[config.mk]
export PLATFORM = ihp-sg13g2
export DESIGN_NAME = run_dump_controller_flat
export DESIGN_NICKNAME = d
export VERILOG_FILES = /design/src/rtl/run_dump_controller_pkg.sv /design/src/rtl/run_dump_controller_if.sv /design/src/rtl/run_dump_controller_trace_ring.sv /design/src/rtl/run_dump_controller.sv /design/src/flat_wrapper.sv
export SDC_FILE = /design/constraint.sdc
export NUM_CORES = 1
export LEC_CHECK = 0
export BUFFER_PORTS_ARGS = -buffer_cell sg13g2_buf_2
export CAP_MARGIN = 20
export CORE_MARGIN = 20
export CORE_UTILIZATION = 61
export CTS_CLUSTER_SIZE = 6
export DETAILED_ROUTE_END_ITERATION = 7
export PLACE_DENSITY = 0.83
export SETUP_SLACK_MARGIN = 0.3
export SLEW_MARGIN = 20
export SYNTH_ARGS = -nofsm -noshare
export SYNTH_HDL_FRONTEND = slang
export SYNTH_SLANG_ARGS = --single-unit
[constraint.sdc]
create_clock -name clk -period 5.82 [get_ports clk]
set_clock_uncertainty 0.05 [all_clocks]
set_input_delay 0.873 -clock clk [delete_from_list [all_inputs] [get_ports clk]]
set_output_delay 0.873 -clock clk [all_outputs]
set_load 0.01 [all_outputs]
[src/rtl/run_dump_controller_pkg.sv]
// Shared constants for the end-of-run capture engine:
// FSM encodings, stream tags and the halt opcode.
package run_dump_pkg;

   typedef enum logic [2:0] {
      RUN   = 3'd0,
      TRACE = 3'd1,
      REGS  = 3'd2,
      MEMS  = 3'd3,
      DONE  = 3'd4
   } state_e;

   localparam logic [2:0] ST_RUN   = RUN;
   localparam logic [2:0] ST_TRACE = TRACE;
   localparam logic [2:0] ST_REGS  = REGS;
   localparam logic [2:0] ST_MEMS  = MEMS;
   localparam logic [2:0] ST_DONE  = DONE;

   localparam logic [1:0] TAG_PC  = 2'd0;
   localparam logic [1:0] TAG_REG = 2'd1;
   localparam logic [1:0] TAG_MEM = 2'd2;

   localparam logic [31:0] HALT_INST = 32'h0;

endpackage

[src/rtl/run_dump_controller_if.sv]
// Valid/ready dump stream carrying tagged beats
// from the capture engine to its consumer.
interface run_dump_controller_if #(
   parameter int WIDTH = 32
);
   logic             out_valid;
   logic             out_ready;
   logic [WIDTH-1:0] out_data;
   logic [1:0]       out_tag;
   logic             out_last;

   modport master (
      output out_valid, out_data, out_tag, out_last,
      input  out_ready
   );

   modport slave (
      input  out_valid, out_data, out_tag, out_last,
      output out_ready
   );
endinterface

[src/rtl/run_dump_controller_trace_ring.sv]
// Circular PC trace: saturating fill count and a read port
// indexed relative to the oldest stored entry.
module trace_ring #(
   parameter  int WIDTH = 32,
   parameter  int DEPTH = 16,
   localparam int AW    = $clog2(DEPTH)
) (
   input  logic             clk,
   input  logic             reset,
   input  logic             wr_en_i,
   input  logic [WIDTH-1:0] wr_data_i,
   input  logic [AW-1:0]    rd_idx_i,
   output logic [WIDTH-1:0] rd_data_o,
   output logic [AW:0]      count_o
);

   logic [WIDTH-1:0] mem_q [DEPTH];
   logic [AW-1:0]    wp_q, wp_d;
   logic [AW:0]      count_q, count_d;
   logic [AW-1:0]    rd_ptr;

   always_comb begin
      wp_d    = wp_q;
      count_d = count_q;
      if (wr_en_i) begin
         wp_d = wp_q + 1'b1;
         if (count_q != (AW+1)'(DEPTH))
            count_d = count_q + 1'b1;
      end
   end

   // When full the low count bits wrap to 0, so wp itself is the oldest slot.
   assign rd_ptr    = wp_q - count_q[AW-1:0] + rd_idx_i;
   assign rd_data_o = mem_q[rd_ptr];
   assign count_o   = count_q;

   always_ff @(posedge clk) begin
      if (reset) begin
         wp_q    <= '0;
         count_q <= '0;
      end else begin
         wp_q    <= wp_d;
         count_q <= count_d;
      end
   end

   always_ff @(posedge clk) begin
      if (wr_en_i)
         mem_q[wp_q] <= wr_data_i;
   end

endmodule

[src/rtl/run_dump_controller.sv]
// End-of-run capture: records a PC trace while running, then streams
// the trace, register file and a data-memory window on halt or timeout.
module run_dump_controller
   import run_dump_pkg::*;
#(
   parameter  int               WIDTH       = 32,
   parameter  int               NUM_REGS    = 32,
   parameter  logic [WIDTH-1:0] MEM_BASE    = 'h4000,
   parameter  int               MEM_WORDS   = 4,
   parameter  int               MEM_DW      = 8,
   parameter  int               TRACE_DEPTH = 16,
   parameter  int               MAX_CYCLES  = 64,
   localparam int               RW          = $clog2(NUM_REGS)
) (
   input  logic                  clk,
   input  logic                  reset,
   input  logic [WIDTH-1:0]      pc_i,
   input  logic [31:0]           inst_i,
   output logic [RW-1:0]         rf_addr_o,
   input  logic [WIDTH-1:0]      rf_data_i,
   output logic [WIDTH-1:0]      mem_addr_o,
   input  logic [MEM_DW-1:0]     mem_data_i,
   run_dump_controller_if.master out_if,
   output logic                  halted_o,
   output logic                  timeout_o,
   output logic                  done_o
);

   localparam int AW   = $clog2(TRACE_DEPTH);
   localparam int IM0  = (TRACE_DEPTH > NUM_REGS) ? TRACE_DEPTH : NUM_REGS;
   localparam int IMAX = (IM0 > MEM_WORDS) ? IM0 : MEM_WORDS;
   localparam int IW   = $clog2(IMAX + 1);
   localparam int CW   = $clog2(MAX_CYCLES + 1);

   logic [2:0]       state_q, state_d;
   logic [CW-1:0]    cycles_q, cycles_d;
   logic [IW-1:0]    idx_q, idx_d;
   logic             halted_q, halted_d;
   logic             timeout_q, timeout_d;
   logic             done_q, done_d;

   logic             run, is_halt, is_budget, fire;
   logic [AW:0]      count;
   logic [WIDTH-1:0] trace_data;

   assign run       = (state_q == ST_RUN);
   assign is_halt   = (inst_i == HALT_INST);
   assign is_budget = (cycles_q == CW'(MAX_CYCLES - 1));
   assign fire      = out_if.out_valid && out_if.out_ready;

   trace_ring #(
      .WIDTH (WIDTH),
      .DEPTH (TRACE_DEPTH)
   ) u_ring (
      .clk       (clk),
      .reset     (reset),
      .wr_en_i   (run),
      .wr_data_i (pc_i),
      .rd_idx_i  (idx_q[AW-1:0]),
      .rd_data_o (trace_data),
      .count_o   (count)
   );

   always_comb begin
      state_d   = state_q;
      cycles_d  = cycles_q;
      idx_d     = idx_q;
      halted_d  = halted_q;
      timeout_d = timeout_q;
      done_d    = done_q;
      case (state_q)
         ST_RUN: begin
            cycles_d = cycles_q + 1'b1;
            if (is_halt || is_budget) begin
               state_d   = ST_TRACE;
               idx_d     = '0;
               halted_d  = is_halt;
               timeout_d = is_budget;
            end
         end
         ST_TRACE: if (fire) begin
            if (idx_q == IW'(count) - 1'b1) begin
               state_d = ST_REGS;
               idx_d   = '0;
            end else
               idx_d = idx_q + 1'b1;
         end
         ST_REGS: if (fire) begin
            if (idx_q == IW'(NUM_REGS - 1)) begin
               state_d = ST_MEMS;
               idx_d   = '0;
            end else
               idx_d = idx_q + 1'b1;
         end
         ST_MEMS: if (fire) begin
            if (idx_q == IW'(MEM_WORDS - 1)) begin
               state_d = ST_DONE;
               done_d  = 1'b1;
            end else
               idx_d = idx_q + 1'b1;
         end
         default: ;
      endcase
   end

   always_comb begin
      out_if.out_valid = 1'b0;
      out_if.out_data  = '0;
      out_if.out_tag   = TAG_PC;
      out_if.out_last  = 1'b0;
      rf_addr_o        = '0;
      mem_addr_o       = '0;
      unique case (1'b1)
         (state_q == ST_TRACE): begin
            out_if.out_valid = 1'b1;
            out_if.out_data  = trace_data;
         end
         (state_q == ST_REGS): begin
            out_if.out_valid = 1'b1;
            out_if.out_tag   = TAG_REG;
            rf_addr_o        = idx_q[RW-1:0];
            out_if.out_data  = rf_data_i;
         end
         (state_q == ST_MEMS): begin
            out_if.out_valid = 1'b1;
            out_if.out_tag   = TAG_MEM;
            mem_addr_o       = MEM_BASE + WIDTH'(idx_q);
            out_if.out_data  = WIDTH'(mem_data_i);
            out_if.out_last  = (idx_q == IW'(MEM_WORDS - 1));
         end
         default: ;
      endcase
   end

   always_ff @(posedge clk) begin
      if (reset) begin
         state_q   <= ST_RUN;
         cycles_q  <= '0;
         idx_q     <= '0;
         halted_q  <= 1'b0;
         timeout_q <= 1'b0;
         done_q    <= 1'b0;
      end else begin
         state_q   <= state_d;
         cycles_q  <= cycles_d;
         idx_q     <= idx_d;
         halted_q  <= halted_d;
         timeout_q <= timeout_d;
         done_q    <= done_d;
      end
   end

   assign halted_o  = halted_q;
   assign timeout_o = timeout_q;
   assign done_o    = done_q;

endmodule

[src/flat_wrapper.sv]
// flat-port wrapper written by rule: the top's interface ports become plain ports
module run_dump_controller_flat import run_dump_pkg::*;
#(
   parameter  int               WIDTH       = 32,
   parameter  int               NUM_REGS    = 32,
   parameter  logic [WIDTH-1:0] MEM_BASE    = 'h4000,
   parameter  int               MEM_WORDS   = 4,
   parameter  int               MEM_DW      = 8,
   parameter  int               TRACE_DEPTH = 16,
   parameter  int               MAX_CYCLES  = 64,
   localparam int               RW          = $clog2(NUM_REGS)
)
  (clk, reset, pc_i, inst_i, rf_addr_o, rf_data_i, mem_addr_o, mem_data_i, halted_o, timeout_o, done_o, out_if_out_valid, out_if_out_data, out_if_out_tag, out_if_out_last, out_if_out_ready);
  run_dump_controller_if #(.WIDTH(WIDTH)) out_if_i ();
  input  logic clk;
  input  logic reset;
  input  logic [WIDTH-1:0] pc_i;
  input  logic [31:0] inst_i;
  output logic [RW-1:0] rf_addr_o;
  input  logic [WIDTH-1:0] rf_data_i;
  output logic [WIDTH-1:0] mem_addr_o;
  input  logic [MEM_DW-1:0] mem_data_i;
  output logic halted_o;
  output logic timeout_o;
  output logic done_o;
  output wire logic [$bits(out_if_i.out_valid)-1:0] out_if_out_valid;
  output wire logic [$bits(out_if_i.out_data)-1:0] out_if_out_data;
  output wire logic [$bits(out_if_i.out_tag)-1:0] out_if_out_tag;
  output wire logic [$bits(out_if_i.out_last)-1:0] out_if_out_last;
  input wire logic [$bits(out_if_i.out_ready)-1:0] out_if_out_ready;
  assign out_if_out_valid = out_if_i.out_valid;
  assign out_if_out_data = out_if_i.out_data;
  assign out_if_out_tag = out_if_i.out_tag;
  assign out_if_out_last = out_if_i.out_last;
  assign out_if_i.out_ready = out_if_out_ready;
  run_dump_controller #(.WIDTH(WIDTH), .NUM_REGS(NUM_REGS), .MEM_BASE(MEM_BASE), .MEM_WORDS(MEM_WORDS), .MEM_DW(MEM_DW), .TRACE_DEPTH(TRACE_DEPTH), .MAX_CYCLES(MAX_CYCLES)) u_core (.clk(clk), .reset(reset), .pc_i(pc_i), .inst_i(inst_i), .rf_addr_o(rf_addr_o), .rf_data_i(rf_data_i), .mem_addr_o(mem_addr_o), .mem_data_i(mem_data_i), .out_if(out_if_i), .halted_o(halted_o), .timeout_o(timeout_o), .done_o(done_o));
endmodule
## After elaboration in Yosys (flattened, before gate mapping)

Memory sizes are Yosys's and may differ from the RTL's.
Cells that the tools add are included.

- Reduce and logical (&&, ||, !) cells: 11
- Equal/unequal tests: 16
- Order comparisons: 0
- Add/sub/neg operators: 8
- Shift-type cells: 0
- Bitwise operators: 0
- Div/mod/pow operators: 0
- Muxes and demuxes: 24
- $mul: 0

Operators with widths:

| kind | count |
|---|---|
| case mux 32 bit (3 select lines) | 1 |
| two-way mux 6 bit | 7 |
| zero test 32 bit | 1 |
| two-way mux 32 bit | 1 |
| case mux 6 bit (4 select lines) | 1 |
| two-way mux 3 bit | 7 |
| adder 15 x 6 -> 16 bit, first input constant | 1 |
| inequality test 2 x 1 -> 1 bit, second input constant | 6 |
| case mux 3 bit (4 select lines) | 1 |
| AND reduction 8 bit | 1 |
| adder 7 x 1 -> 7 bit, second input constant | 1 |
| == test 7 x 6 -> 1 bit, second input constant | 1 |
| adder 6 x 1 -> 6 bit, second input constant | 1 |
| == test 3 x 2 -> 1 bit, second input constant | 2 |
| == test 6 x 2 -> 1 bit, second input constant | 1 |
| == test 6 x 5 -> 1 bit, second input constant | 1 |
| == test 6 bit | 1 |
| AND reduction 6 bit | 1 |
| subtractor 5 x 1 -> 6 bit, second input constant | 1 |
| adder 5 x 1 -> 5 bit, second input constant | 1 |
| two-way mux 5 bit | 1 |
| inequality test 5 bit, second input constant | 1 |
| adder 4 x 1 -> 4 bit, second input constant | 1 |
| adder 4 bit | 1 |
| other kinds (12) | 17 |

- Word-level logic and storage cells: 68
- Register bits: 28
- Bits in latches: 0
- RAM bits: 512
- Bits in read-only memories: 0
- Memories: 1

Memory list:

| name | depth | width | read ports | clocked after memory_dff | wr ports | RTL line | text |
|---|---|---|---|---|---|---|---|
| u_core.u_ring.mem_q | 16 | 32 | 1 | 0 | 1 | run_dump_controller_trace_ring.sv:17 | `logic [WIDTH-1:0] mem_q [DEPTH];` |

## Longest topological paths before layout

Gate-level depths: netlist (run 1).

- Depth after elaboration: 6
- Mapped depth: 15
- Gate-level depth less buffers: 9

## By module

Synthesis (run 1) repeated with hierarchy kept, for this count alone.

- Cells, all modules: 1766
- Area, all modules: 47020.6 sq um

Modules (own cells, without submodules):

| module | times used | area an instance (sq um) | seq. area each (sq um) | cells an instance |
|---|---|---|---|---|
| trace_ring | 1 | 43583.7 | 25523.2 | 1478 |
| run_dump_controller | 1 | 3436.9 | 930.8 | 288 |

## Worst setup path before layout (run 1)

Ideal clock, no wire load.

- Path type: reg2out
- From: reg u_core.u_ring.wp_q[0]
- To: out out_if_out_data[11]
- Arrival time: 1.568 ns
- Cell stages (with the launch flop): 11
- Setup slack: 3.329 ns
- Cell sequence: dfrbpq_1 > buf_4 > xnor2_1 > xnor2_1 > buf_2 > buf_8 > buf_1 > mux4_1 > o21ai_1 > a21oi_1 > nand3b_1

- Word-level cells in the longest chain between the ends: 4

Ends and longest elaborated chain:

| element | RTL line | text |
|---|---|---|
| start: declaration | run_dump_controller_trace_ring.sv:18 | `logic [AW-1:0] wp_q, wp_d;` |
| start signal: assignment | run_dump_controller_trace_ring.sv:42 | `wp_q <= wp_d;` |
| subtractor 4 bit | run_dump_controller_trace_ring.sv:33 | `assign rd_ptr = wp_q - count_q[AW-1:0] + rd_idx_i;` |
| adder 4 bit | run_dump_controller_trace_ring.sv:33 |  |
| memory read (16 x 32 bit) | - |  |
| case mux 32 bit (3 select lines) | run_dump_controller.sv:113 | `unique case (1'b1)` |
| end: declaration | flat_wrapper.sv:27 | `output wire logic [$bits(out_if_i.out_data)-1:0] out_if_out_data;` |

Every way passes these cells.

## Worst setup path after layout (run 1)

- From: reg u_core.idx_q[1]
- To: out out_if_out_data[31]

- Word-level cells in the longest chain between the ends: 3

Ends and longest elaborated chain:

| element | RTL line | text |
|---|---|---|
| start: declaration | run_dump_controller.sv:37 | `logic [IW-1:0] idx_q, idx_d;` |
| start signal: assignment | run_dump_controller.sv:146 | `idx_q <= idx_d;` |
| adder 4 bit | run_dump_controller_trace_ring.sv:33 |  |
| memory read (16 x 32 bit) | - |  |
| case mux 32 bit (3 select lines) | run_dump_controller.sv:113 |  |

Every way passes these cells.

==> flow_summary.ini, run 1 <==
[sta]
setup_viol = 0
setup_tns_ns = 0
drv_fanout = 1
min_period_ns = 4.26
fin_hold_ws_ns = 0.243
grt_setup_unrepaired = false
timing.final.ws_setup_ns = 1.56
slew_viol_final = 0
worst_pin_slew_ns = 0.888
fmax_ghz = 0.235
final-hold-violation-count = 0
min_period_over_period = 0.732
slew-limit-headroom = 0.646

[die]
die_area_um2 = 102000
tap_cells = 0
dieWidth_um = 320
ioPinCount = 183
start_util = 0.619
core.rowCount = 73
chipHeight_um = 320
fp.coreArea_um2 = 77100

[yosys]
yosys_most_used_dff = dfrbpq_1
ys_ff_latch = 540
synth_top_area_frac = 0.554
synth_cell_types = 34
netlist_instances = 1935
yosys-top-cells-area = dfrbpq_1 (55%), mux2_1 (20%), mux4_1 (10%)
synth-seq-area-share = 0.554
syn_area_um2 = 47700
syn_avg_cell_area_um2 = 24.7
yosys_warnings = 1
yosysTopAreaCell = dfrbpq_1

[worst_setup_path]
path_class = reg -> out
crit_required_ns = 4.90
cp_max_fo = 8
path_cells = buf_1 > nand2_1 > nor3_1 > a221oi_1 > mux2_1 > nor2_1 > a21oi_1 > buf_1 > buf_1 > buf_1 > buf_1 > buf_1 > o21ai_1 > a21oi_1 > nand3b_1 > buf_2
cpPeakStageDelay_ns = 0.38
setup.reg_to_reg.worst_slack_ns = 3.09
startpoint = u_core.idx_q[1]$_SDFFE_PP0P_
cp_common_cell = buf_1
cp-endpoint = out_if_out_data[31]
start_kind = register
reg2reg_depth = 8
slowest_stage = a21oi_1
crit_arrival_ns = 3.34
r2r-start = u_core.state_q[0]$_SDFFE_PP0P_
worstReg2RegEnd = u_core.u_ring.mem_q[15][28]$_DFFE_PP_
end_kind = output pin

[hold_path]
hold_class = reg -> reg

[cts]
cts_setup_buffers = 0
clkSlewWorstSetupHoldPaths_ns = 0.02
cts_inserted_buffers = 107
cts_max_path_buffers = 3
ctsHoldBuffers = 0
cts_tree = done
cts_sinks = 540
cts_max_level = 4
insertion_delay_ns = 0.32
cts_root_buf = buf_16
cts_resized = 0

[placement]
place_ws_ns = 2.11
io_buffers = 157
gp_congestion = 0.555
hpwl_mm = 68.0

[power_and_ir_drop]
ir_drop_mv = 3.61
p_leak_nw = 1700
cellPowerDensity_nw_per_um2 = 206

[run_status]
violations = max-fanout violations
status = complete, but fails checks

[global_route]
use_metal3 = 0.187
use_metal4 = 0.000876
grt_use_total = 0.118
top_usage_layer = Metal2
grt_pass1_vias = 18400
antenna_found_initial = 0
overflow = 0
grt_pass1_wl_mm = 141
grt_max_degree = 17
grt_use_metal2 = 0.294

[routing]
vias = 17200
drt_pass1_iterations = 5
wl_per_cell_um = 34.0
final_antenna_net_count = 0
wirelength_mm = 93.6
first_iter_violations = 1011
viasPerCell = 6.26
drc = 0

[finish]
drive_above_1_share = 0.103
multiInputGateArea_um2 = 18900
n_fill_cell = 2839
antenna_cells = 0
fin_nets = 2854
seq_area_um2 = 26500
syn_to_final_growth_pct = 21.2

[flow_run]
cap_violations = 0
-- cells by family after synthesis --
| logic type | Yosys count | share of synthesized area |
|---|---|---|
| compound gates | 178 | 0.0374 |
| xor+xnor | 25 | 0.00761 |
| buf+inv | 269 | 0.0485 |
| flops | 540 | 0.554 |
| mux | 642 | 0.298 |
| other cells | 2 | 0.000304 |
| simple gates | 279 | 0.0540 |
-- per-layer routing --
layer	part of all wire	wire length (µm)	vias to the layer above
Metal5	0.0010	95	-
Metal4	0.025	2330	8
Metal3	0.44	41200	382
Metal2	0.53	50000	8213
Metal1	-	-	8607
-- worst max-delay path: cells and delay by family, from the launching register on --
kind                   cells  cell delay (ns)
DFF                        1             0.24
AOI/OAI and AO/OA          4             0.74
muxes                      1             0.18
and+or+nand+nor            4             0.49
buffers and inverters      7             1.38
-- cell type report --
type,instances,area share
sequential,540,0.457
inverter,11,0.00104
tie,565,0.0709
multi-input combinational,1124,0.327
timing repair buffer,398,0.0550
clock buffer,113,0.0886
-- placed cells by master (no fill, tap or decap) --
cell      count
xor2_1       11
or2_1         6
a21o_1       37
a221oi_1      4
nor2_2        4
nand2b_1      8
nor3_1       12
a21oi_1      52
nand4_1       5
and2_1       21
buf_1       237
mux2_1      514
tielo        25
nor4_1        9
dfrbpq_1    540
nand3_1      73
nand3b_1     35
inv_1        11
o21ai_1      76
mux4_1      128
a22oi_1       9
buf_2       161
nand2_2       2
and4_1        1
buf_16      113
nor2_1       32
tiehi       540
and3_1        2
nor3_2        2
nand2_1      54
xnor2_1      14
or4_1         2
nor2b_1      11
-- worst min-delay path by stage --
| stage | slack (ns) | startpoint | to | depth (start not counted) |
|---|---|---|---|---|
| floorplan | 0.23 | u_core.cycles_q[6]$_SDFFE_PP0P_ | u_core.cycles_q[6]$_SDFFE_PP0P_ | 2 |
| global placement | 0.23 | u_core.done_o$_SDFFE_PP0P_ | u_core.done_o$_SDFFE_PP0P_ | 2 |
| detailed placement | 0.24 | u_core.cycles_q[6]$_SDFFE_PP0P_ | u_core.cycles_q[6]$_SDFFE_PP0P_ | 2 |
| CTS | 0.25 | u_core.cycles_q[6]$_SDFFE_PP0P_ | u_core.cycles_q[6]$_SDFFE_PP0P_ | 2 |
| global route | 0.26 | u_core.cycles_q[6]$_SDFFE_PP0P_ | u_core.cycles_q[6]$_SDFFE_PP0P_ | 2 |
| finish | 0.24 | u_core.cycles_q[6]$_SDFFE_PP0P_ | u_core.cycles_q[6]$_SDFFE_PP0P_ | 2 |
-- metrics by stage --
step           std cells  total power, W  cell area (µm²)  utilization
2_1_floorplan       2498         0.00746            51800            -
4_1_cts             2751          0.0119            57900        0.750
5_1_grt             2751          0.0122            57900        0.750
3_3_place_gp        2638         0.00777            52700        0.684
6_report            2751          0.0119            57900        0.750
3_5_place_dp        2638         0.00784            52700        0.684
-- sequential cells by signal, summed over array words and instances (netlist names) --
register,cells
u_core.u_ring.count_o,5
u_core.state_q,3
u_core.u_ring.mem_q,512
u_core.halted_o,1
u_core.cycles_q,7
u_core.idx_q,6
u_core.done_o,1
u_core.timeout_o,1
u_core.u_ring.wp_q,4
-- power by group --
group | internal [W] | switching [W]
Combinational | 0.000898 | 0.000637
Sequential | 0.00603 | 0.000291
Clock | 0.00281 | 0.00122
Total | 0.00974 | 0.00215
-- cell usage after synthesis, types with 4 or more instances --
master and n:
buf_2 60, a22oi_1 9, mux4_1 128, nor2_1 32, and2_1 21, xnor2_1 14, nand2b_1 8, buf_4 22
nor4_1 9, nand4_1 5, dfrbpq_1 540, buf_8 7, nor2_2 4, mux2_1 514, nor3_1 12, nand3b_1 35
o21ai_1 76, a21oi_1 52, inv_1 11, xor2_1 11, or2_1 6, a221oi_1 4, nand2_1 54, a21o_1 37
nand3_1 73, buf_1 169, nor2b_1 11
Power figures use the tool's default switching activity.
==> run 2: changes to the inputs <==
- ABC_AREA: not set -> 1
- CORE_UTILIZATION: 61 -> 55
- PLACE_DENSITY: 0.83 -> 0.79
- clock period: 5.82 -> 3.4 ns (I/O delays scaled with it)
==> run 2 against run 1 <==
The flow still finishes with violations (max-fanout violations); sequential share of layout area fell by 2.2 points; cell count is 53% higher; die area up 14%; worst setup slack got worse by 1.0 ns; clock-buffer cell count stayed put; core utilization is 7.3 points lower; highest routed layer unchanged.
==> flow_summary.ini, run 2 <==
[run_status]
status = complete, but fails checks
violations = max-fanout violations

[global_route]
grt_pass1_wl_mm = 159
overflow = 0
antenna_found_initial = 0
grt_pass1_vias = 23200
grt_use_total = 0.115
grt_max_degree = 17

[yosys]
synth_top_area_frac = 0.529
yosys-top-cells-area = dfrbpq_1 (53%), o21ai_1 (11%), nand2_1 (9.8%)
yosys_most_used_dff = dfrbpq_1
yosys_warnings = 1
yosysTopAreaCell = dfrbpq_1
synth_cell_types = 30
syn_area_um2 = 50000
netlist_instances = 3273
syn_avg_cell_area_um2 = 15.3
ys_ff_latch = 540
synth_common_cells = nand2_1 (677), o21ai_1 (630), dfrbpq_1 (540), a21oi_1 (293), nor2b_1 (246)
synthMostInstantiatedCell = nand2_1
synth-seq-area-share = 0.529

[die]
die_area_um2 = 117000
fp.coreArea_um2 = 89900
tap_cells = 0
core.rowCount = 79
chipHeight_um = 341
dieWidth_um = 341
start_util = 0.556
ioPinCount = 183

[sta]
slew-limit-headroom = 0.769
min_period_ns = 2.89
slew_viol_final = 0
min_period_over_period = 0.849
timing.final.ws_setup_ns = 0.512
drv_fanout = 1
grt_setup_unrepaired = true
worst_pin_slew_ns = 0.579
fmax_ghz = 0.346
setup_viol = 0
setup_tns_ns = 0
fin_hold_ws_ns = 0.233
final-hold-violation-count = 0

[routing]
wl_per_cell_um = 25.0
viasPerCell = 5.69
dr_wl_metal4_mm = 4.93
vias = 24000
drc = 0
drt_pass1_iterations = 5
dr.max_layer_used = Metal5
drt-metal2-wl_mm = 55.8
detailroute.wirelength.metal3_mm = 44.6
first_iter_violations = 1453
final_antenna_net_count = 0
wirelength_mm = 105

[cts]
cts_tree = done
cts_sinks = 540
cts_max_level = 4
cts_inserted_buffers = 107
cts_max_path_buffers = 3
clkSlewWorstSetupHoldPaths_ns = 0.02
cts_root_buf = buf_16
insertion_delay_ns = 0.36

[worst_setup_path]
start_kind = register
crit_arrival_ns = 2.33
end_kind = output pin
reg2reg_depth = 9
path_cells = inv_1 > nand2_1 > nand3_1 > nand3_1 > nand3_1 > nand2_2 > buf_8 > buf_2 > buf_2 > nand2b_1 > o21ai_1 > nand2_1 > nand3_1 > nand3_1 > nand2_1 > buf_2
setup.reg_to_reg.worst_slack_ns = 1.19
startpoint = u_core.u_ring.count_o[1]$_SDFFE_PP0P_
cp_common_cell = nand3_1
worstReg2RegEnd = u_core.u_ring.mem_q[15][27]$_DFFE_PP_
r2r-start = u_core.state_q[2]$_SDFFE_PP0P_
crit_required_ns = 2.84
slowest_stage = nand3_1
cp_max_fo = 8
cpPeakStageDelay_ns = 0.27
path_class = reg -> out

[flow_run]
cap_violations = 0

[finish]
syn_to_final_growth_pct = 21.7
final_cell_mix = nand2_1 (675), o21ai_1 (630), tiehi (540)
largest_register = u_core.u_ring.mem_q
drive_above_1_share = 0.0915
largest_reg_flops = 512
antenna_cells = 0
fin_nets = 4321
stdcell_area_um2 = 60900
stdcell_count = 4218
reg.largest.list = u_core.u_ring.mem_q: 512 flops, u_core.cycles_q: 7 flops, u_core.idx_q: 6 flops
mostFrequentLayoutCell = nand2_1

[hold_path]
hold_class = reg -> reg
hp-start = u_core.u_ring.mem_q[1][2]$_DFFE_PP_
holdPathEnd = u_core.u_ring.mem_q[1][2]$_DFFE_PP_
hold_depth = 2

[placement]
hpwl_mm = 79.5
gp_congestion = 0.518
place_area_um2 = 55300
place.detailed.instances = 4087
place_ws_ns = 0.493
io_buffers = 157

[power_and_ir_drop]
cellPowerDensity_nw_per_um2 = 468
ir_drop_mv = 26.1
p_leak_nw = 2230
[run 2: routing by layer]
layer,vias up,global-route usage
Metal5,-,0
Metal4,4,0.00413
Metal3,630,0.178
Metal2,10900,0.290
Metal1,12500,-
[run 2: worst max-delay path by stage]
stage / to / cells after the start
after floorplan: out_if_out_data[10] / 16
after global placement: out_if_out_data[18] / 14
after detailed placement: out_if_out_data[18] / 14
after CTS: out_if_out_data[18] / 16
after global routing: out_if_out_data[1] / 14
final: out_if_out_data[0] / 16
[run 2: cell type report]
class	instances	area, µm²
clock buffers	113	5130
fillers	4419	29000
inverters	104	581
multi-input cells	2316	19700
flip-flops and latches	540	26500
tie cells	565	4100
repair buffers	580	4900
[run 2: logic make-up after synthesis]
group	synth area share
AO/OA/AOI/OAI	0.170
XOR/XNOR	0.00465
buffers and inverters	0.0769
flip-flops	0.529
other	0.000290
AND/OR/NAND/NOR	0.219
[run 2: per-stage QoR]
stage / utilization / total power, W
after floorplan: - / 0.0188
after global placement: 0.615 / 0.0205
after detailed placement: 0.615 / 0.0208
after CTS: 0.673 / 0.0279
after global routing: 0.677 / 0.0299
final: 0.677 / 0.0285
[run 2: timing repair]
action / in CTS / in global routing
resized for setup: 14 / 86
endpoints found under the setup margin: 14 / 32
setup buffers: 3 / 15
pin swaps: 2 / 15
hold buffers: 0 / 0
[run 2: worst max-delay path, delay by kind of cell, from the launching register on]
kind / cells / cell delay (ns)
and+or+nand+nor: 10 / 1.08
buffers and inverters: 5 / 0.56
DFF: 1 / 0.23
AOI/OAI and AO/OA: 1 / 0.07
[run 2: power by group]
part	switching (W)	total, W	internal, W
Clock	0.00212	0.00693	0.00481
Combinational	0.00619	0.0102	0.00402
Sequential	0.000620	0.0113	0.0107
